**src/rtl/hvsync_generator.sv**
```systemverilog
// Raster timing generator: pixel/line counters, sync pulses, display-active flag.
// Optional HVSYNC_NEG_SYNC_EN makes hsync/vsync active-low; timing unchanged.
module hvsync_generator #(
    parameter int H_DISPLAY = 256,
    parameter int H_FRONT   = 7,
    parameter int H_SYNC    = 23,
    parameter int H_BACK    = 23,
    parameter int V_DISPLAY = 240,
    parameter int V_BOTTOM  = 14,
    parameter int V_SYNC    = 3,
    parameter int V_TOP     = 5
) (
    input  logic       clk,
    input  logic       reset,
    output logic       hsync,
    output logic       vsync,
    output logic       display_on,
    output logic [8:0] hpos,
    output logic [8:0] vpos
);

    localparam logic [8:0] H_MAX    = 9'(H_DISPLAY + H_FRONT + H_SYNC + H_BACK - 1);
    localparam logic [8:0] HS_START = 9'(H_DISPLAY + H_FRONT);
    localparam logic [8:0] HS_END   = 9'(H_DISPLAY + H_FRONT + H_SYNC - 1);
    localparam logic [8:0] V_MAX    = 9'(V_DISPLAY + V_BOTTOM + V_SYNC + V_TOP - 1);
    localparam logic [8:0] VS_START = 9'(V_DISPLAY + V_BOTTOM);
    localparam logic [8:0] VS_END   = 9'(V_DISPLAY + V_BOTTOM + V_SYNC - 1);
    localparam logic [8:0] H_VIS    = 9'(H_DISPLAY);
    localparam logic [8:0] V_VIS    = 9'(V_DISPLAY);

`ifdef HVSYNC_NEG_SYNC_EN
    localparam logic SYNC_IDLE = 1'b1;
`else
    localparam logic SYNC_IDLE = 1'b0;
`endif

    logic [8:0] hpos_q, hpos_d;
    logic [8:0] vpos_q, vpos_d;
    logic       hsync_q, hsync_d;
    logic       vsync_q, vsync_d;
    logic       h_end;
    logic       hs_act;
    logic       vs_act;

    // Next-state for counters and sync; sync is judged on the pre-edge position
    always_comb begin
        hpos_d  = hpos_q + 9'd1;
        vpos_d  = vpos_q;
        h_end   = (hpos_q == H_MAX);
        hs_act  = (hpos_q >= HS_START) && (hpos_q <= HS_END);
        vs_act  = (vpos_q >= VS_START) && (vpos_q <= VS_END);
        if (h_end) begin
            hpos_d = 9'd0;
            if (vpos_q == V_MAX) begin
                vpos_d = 9'd0;
            end else begin
                vpos_d = vpos_q + 9'd1;
            end
        end
        hsync_d = hs_act ^ SYNC_IDLE;
        vsync_d = vs_act ^ SYNC_IDLE;
    end

    // Raster state registers, cleared asynchronously to the top-left corner
    always_ff @(posedge clk or negedge reset) begin
        if (!reset) begin
            hpos_q  <= 9'd0;
            vpos_q  <= 9'd0;
            hsync_q <= SYNC_IDLE;
            vsync_q <= SYNC_IDLE;
        end else begin
            hpos_q  <= hpos_d;
            vpos_q  <= vpos_d;
            hsync_q <= hsync_d;
            vsync_q <= vsync_d;
        end
    end

    assign hpos       = hpos_q;
    assign vpos       = vpos_q;
    assign hsync      = hsync_q;
    assign vsync      = vsync_q;
    assign display_on = (hpos_q < H_VIS) && (vpos_q < V_VIS);

endmodule

```
**config.mk**
```make
export PLATFORM = asap7
export DESIGN_NAME = hvsync_generator
export DESIGN_NICKNAME = d
export VERILOG_FILES = /design/src/rtl/hvsync_generator.sv
export SDC_FILE = /design/constraint.sdc
export NUM_CORES = 1
export LEC_CHECK = 0
export BUFFER_PORTS_ARGS = -buffer_cell BUFx3_ASAP7_75t_R
export CORE_MARGIN = 2.5
export CORE_UTILIZATION = 55
export CORNER = WC
export CTS_CLUSTER_SIZE = 14
export DETAILED_ROUTE_END_ITERATION = 10
export PLACE_DENSITY_LB_ADDON = 0.3
export SYNTH_ARGS = -nofsm -noshare
export SYNTH_HDL_FRONTEND = slang
export SYNTH_SLANG_ARGS = --single-unit
```
**constraint.sdc**
```tcl
# times in ps, capacitances in fF
create_clock -name clk -period 520 [get_ports clk]
set_input_delay 78 -clock clk [delete_from_list [all_inputs] [get_ports clk]]
set_output_delay 78 -clock clk [all_outputs]
set_load 1 [all_outputs]
```
; ---- Word-level counts from Yosys, hierarchy flattened
; Index checks and enable logic that the tools add are counted.
[totals]
reg_bits = 20
out_inout_bits = 21
[classes]
reduce_logical = 3
order_cmp = 6
n_mux = 2
n_eq_ne = 2
add_sub_neg = 2
[op_table]
columns = operator, n
row1 = adder 9 x 1 -> 9 bit (second input constant), 2
row2 = equality test 9 bit (second input constant), 2
row3 = <= comparator 9 bit (second input constant), 2
row4 = two-way mux 9 bit, 2
row5 = greater-or-equal comparator 9 x 8 -> 1 bit (second input constant), 1
row6 = greater-or-equal comparator 9 bit (second input constant), 1
row7 = < comparator 9 x 8 -> 1 bit (second input constant), 1
row8 = < comparator 9 bit (second input constant), 1
row9 = logical AND 1 bit, 3

; ---- Logic depth before layout (Yosys ltp)
[logic_depth]
ltp_word = 2
mapped_depth = 5
depth_no_buf = 4

; ---- Worst setup path before layout
; No wires, ideal clock.
[synth_timing]
kind = register to register
from = register hpos_q[0], in the netlist hpos[0]
to = register hpos_q[8], in the netlist hpos[8]
required_ps = 486.2
stages_incl_launch_ff = 5
arrival_ps = 354.9
path_slack_ps = 131.3
cell_sequence = DFFASRHQNx1 > OR5x1 > OR4x1 > XNOR2x2 > AND2x2
[synth_via]
elab_chain_len = 2
[synth_lines]
columns = element, line
row1 = "start, declared", 37  ; logic [8:0] hpos_q, hpos_d;
row2 = "start signal, assigned", 72  ; hpos_q <= hpos_d;
row3 = adder 9 x 1 -> 9 bit or equality test 9 bit (tied branches), "47, 49"
row4 = two-way mux 9 bit *, 52  ; if (h_end) begin
row5 = via hpos_d[8], 37
; Mark *: on every way through the listed nets, which the timed path passes. The rest lies on a longest branch.
; A chain may end at the register's enable or synchronous reset.

; ---- Final worst setup path
[layout_timing]
from = register vpos_q[4], in the netlist vpos[4]
to = output display_on
[layout_via]
elab_chain_len = 2
[layout_lines]
columns = element, line
row1 = "start, declared", 38  ; logic [8:0] vpos_q, vpos_d;
row2 = "start signal, assigned", 73  ; vpos_q <= vpos_d;
row3 = < comparator 9 x 8 -> 1 bit, 83  ; assign display_on = (hpos_q < H_VIS) && (vpos_q < V_VIS);
row4 = logical AND 1 bit, 83
row5 = "end, declared", 17  ; output logic display_on,
; Every way passes these cells.

==> impl_results.rst <==
.. list-table::
   :header-rows: 1

   * - Metric
     - Value
   * - Die Wd
     - 10.4 um
   * - Run status
     - complete, no violations
   * - Fin. max-slew vios
     - 0
   * - Netlist Area Pre-Place
     - about 16 sq um
   * - Initial cell density of the core
     - 0.588
   * - Cell type contributing the most total cell area after synthesis
     - DFFASRHQNx1_ASAP7_75t_R
   * - Critical path peak fanout
     - 5
   * - Number of sinks driven by the clock tree
     - 20
   * - Arr. time, crit path
     - 361 ps
   * - Area used by multi-input combinational logic
     - 7.44 sq um
   * - Static leakage
     - between 200 and 300 nW
   * - Post-DR wirelength/cell
     - 1.67 um
   * - Synth area leaders
     - DFFASRHQNx1_ASAP7_75t_R (47%), INVx1_ASAP7_75t_R (5.6%), XNOR2x2_ASAP7_75t_R (4.9%), OR3x1_ASAP7_75t_R (4.3%), OR5x1_ASAP7_75t_R (4.3%)
   * - Total M4 wirelength after detailed routing
     - 36 um
   * - Core Box Area
     - 27.7 sq um
   * - Post-layout minimum cycle time
     - 439 ps
   * - Worst slack at placement
     - 99.9 ps
   * - Max-cap violations
     - 0
   * - Vias in the first global route
     - 1040
   * - Setup total negative slack
     - 0 ps
   * - Tot GR Track Use
     - 0.0355
   * - M2 Wirelength
     - between 100 and 150 um
   * - Final WL
     - 321 um
   * - DRT iter0 DRCs
     - 25
   * - Uppermost metal layer occupied by signal nets
     - M5
   * - Clock root buffer
     - BUFx2_ASAP7_75t_R
   * - Number of CTS-inserted buffers
     - 3
   * - Total of warnings raised by yosys
     - 1
   * - Sequential cell area in the final layout
     - approximately 7.6 sq um
   * - Achievable Freq
     - 2280 MHz
   * - Share of the synthesized area in compound gates (AO/OA/AOI/OAI)
     - 0.0761
   * - Fraction of post-synthesis cell area in the top cell type by area
     - 0.466
   * - Layout Area Growth over Synthesis
     - 24.6%
   * - Worst setup EP type
     - primary output
   * - Residual antenna-violating net count after detailed routing
     - 0
   * - Via/cell ratio
     - slightly below 6
   * - Share of synthesized cell area in and, or, nand and nor gates
     - 0.278
   * - DIE AREA
     - 109 sq um
   * - Mean instance size in the synthesized netlist
     - 0.148 sq um
   * - Number of vias after detailed routing
     - 1130
   * - I/O pin cnt
     - 23
   * - Synthesized flop and latch total
     - 20
   * - Worst Slack Setup Final
     - approximately 80 ps
   * - Cell variety after synth
     - 29
   * - Classification of the worst-slack hold path
     - primary input to asynchronous set/reset pin
   * - Data required, critical path
     - 442 ps
   * - Tightest slew margin relative to the limit
     - 0.621
   * - Number of levels the H-tree was split into
     - 1
   * - Clock Latency Late Sink
     - 69 ps
   * - HPWL reported at the end of detailed placement
     - around 260 um
   * - Total setup violations reported at the end of the flow
     - 0
   * - Total Nets Final
     - 157
   * - Gate count after technology mapping
     - 110
   * - Post-synthesis adder-cell area fraction
     - 0
   * - Largest net degree at the start of global routing
     - 21
   * - Std-Cell Rows
     - 19
   * - Drt first pass iters
     - 2
   * - Fraction of layout instances using a drive strength above 1
     - 0.312
   * - Die Y
     - around 10 um
   * - Weighted congestion at the end of routability-driven global placement
     - 0.498
   * - DR WL M3
     - ~170 um
   * - Remaining Overflow, GRT
     - 0
   * - Slew @ Worst Pin
     - 121 ps
   * - Post-route DRC violation count
     - 0
   * - Setup repair after global routing missed its margin
     - no
   * - Dominant combinational cell family by area after synthesis
     - simple AND/OR/NAND/NOR gates
   * - Total of fill cells in the finished design
     - 152
   * - Crit start category
     - flop
   * - Hold Fails Final Rpt
     - 0
   * - Maximum clock skew at final layout
     - 7.35 ps
   * - Wire length of the first global-routing pass
     - 504 um
   * - Number of diodes added for antenna fixing
     - 0
   * - Clk pin slew, worst setup/hold paths
     - 55 ps
   * - Crit share post-route
     - 0.844
   * - Ratio of total power to cell area
     - roughly 1900 mW/mm^2
   * - Post-synthesis xor/xnor area fraction
     - 0.102
   * - Depth of the worst register-to-register path
     - 4
   * - Sequential share of the synthesized area
     - 0.466
   * - Worst-case vdd ir drop
     - 1440 uV
   * - CTS tree
     - done
   * - Port-buffer cells
     - 22
   * - Buffers from clock root to sink, at most
     - 2
   * - Critical path class
     - flop to primary output
[logic make-up (layout without fill, tap and decap cells)]
group	Yosys count	in the layout
AOI/OAI and AO/OA	9	9
xor gates and xnor gates	10	10
DFF	20	20
and+or+nand+nor	46	46
other	1	20
buffers and inverters	24	49
[path summary, 6_finish.rpt]
kind | start | to | slack, ps
max in group asynchronous | reset | hpos[2] | 460
setup / recovery | vpos[4] | display_on | 81
hold / removal | reset | vpos[2] | 25
setup reg to reg | hpos[0] | vpos[5] | 96
hold reg to reg | vpos[6] | vpos[6] | 120
min in group clk | vpos[6] | vpos[6] | 120
[synthesized netlist by cell type]
master / n
OR5x1_ASAP7_75t_R: 6
AO31x2_ASAP7_75t_R: 1
NOR2x1_ASAP7_75t_R: 2
INVx4_ASAP7_75t_R: 1
BUFx6f_ASAP7_75t_R: 1
XOR2x2_ASAP7_75t_R: 1
OR4x2_ASAP7_75t_R: 1
NAND2x1_ASAP7_75t_R: 4
OR4x1_ASAP7_75t_R: 4
XNOR2x2_ASAP7_75t_R: 5
AND2x2_ASAP7_75t_R: 7
AND4x1_ASAP7_75t_R: 1
TIEHIx1_ASAP7_75t_R: 1
OR3x1_ASAP7_75t_R: 8
AO211x2_ASAP7_75t_R: 1
BUFx2_ASAP7_75t_R: 1
XNOR2x1_ASAP7_75t_R: 4
NOR3x1_ASAP7_75t_R: 1
OR2x2_ASAP7_75t_R: 2
AO21x1_ASAP7_75t_R: 2
DFFASRHQNx1_ASAP7_75t_R: 20
INVx1_ASAP7_75t_R: 21
OAI21x1_ASAP7_75t_R: 4
OR3x2_ASAP7_75t_R: 1
NAND3x1_ASAP7_75t_R: 1
AND3x1_ASAP7_75t_R: 6
AND5x1_ASAP7_75t_R: 1
OR5x2_ASAP7_75t_R: 1
AO22x1_ASAP7_75t_R: 1
[routing by layer]
layer  GRT usage  up-vias
M1             -      431
M2        0.0653      614
M3        0.0770       66
M4        0.0211       19
M5       0.00845        0
M6             0        0
M7             0        -
[state kept, by name, indices dropped and copies added (netlist names)]
name   count
hpos       9
vsync      1
vpos       9
hsync      1
[metrics by stage]
stage	hold WS, ps	std cells	cell area, sq um	utilization	power, mW
finish	25.3	192	20.3	0.733	0.0391
global route	21.4	192	20.3	0.733	0.0410
CTS	1.26	191	20.2	0.730	0.0394
detailed placement	93.0	187	19.9	0.719	0.0235
global placement	92.2	187	19.9	0.719	0.0234
floorplan	49.8	129	17.1	-	0.0226
[what timing repair did]
action / CTS / global route
hold buffers: 0 / 1
gates resized for setup: 0 / 0
endpoints found under the hold margin: 0 / 12
setup endpoints to repair: 0 / 0
setup buffers: 0 / 0
[power breakdown]
part	total (mW)	switching, mW	internal, mW
logic	0.00192	0.00152	0.000194
registers	0.0209	0	0.0209
clock network	0.0163	0.0109	0.00533
[final cells by class]
class / count / share of cell area
tie cells: 20 / 0.0431
multi-input cells: 65 / 0.366
inverters: 22 / 0.0496
clock buffers: 3 / 0.0108
repair buffers: 23 / 0.0984
well taps: 38 / 0.0546
clock inverters: 1 / 0.00359
flip-flops and latches: 20 / 0.374
[worst max-delay path, cell delays in order, from the launching register on]
cell                     delay [ps]
DFFASRHQNx1_ASAP7_75t_R         127
OR3x1_ASAP7_75t_R                67
OR2x2_ASAP7_75t_R                44
AND3x1_ASAP7_75t_R               27
BUFx3_ASAP7_75t_R                27
[placed cells by master, fill, tap and decap left out, drive strengths merged, types with 2 or more instances in the layout]
| cell | n |
|---|---|
| AND2 | 7 |
| AND3 | 6 |
| AO21 | 2 |
| BUF | 26 |
| DFFASRHQN | 20 |
| INV | 23 |
| NAND2 | 4 |
| NOR2 | 2 |
| OAI21 | 4 |
| OR2 | 2 |
| OR3 | 9 |
| OR4 | 5 |
| OR5 | 7 |
| TIEHI | 20 |
| XNOR2 | 9 |
Power figures use the tool's default switching activity.
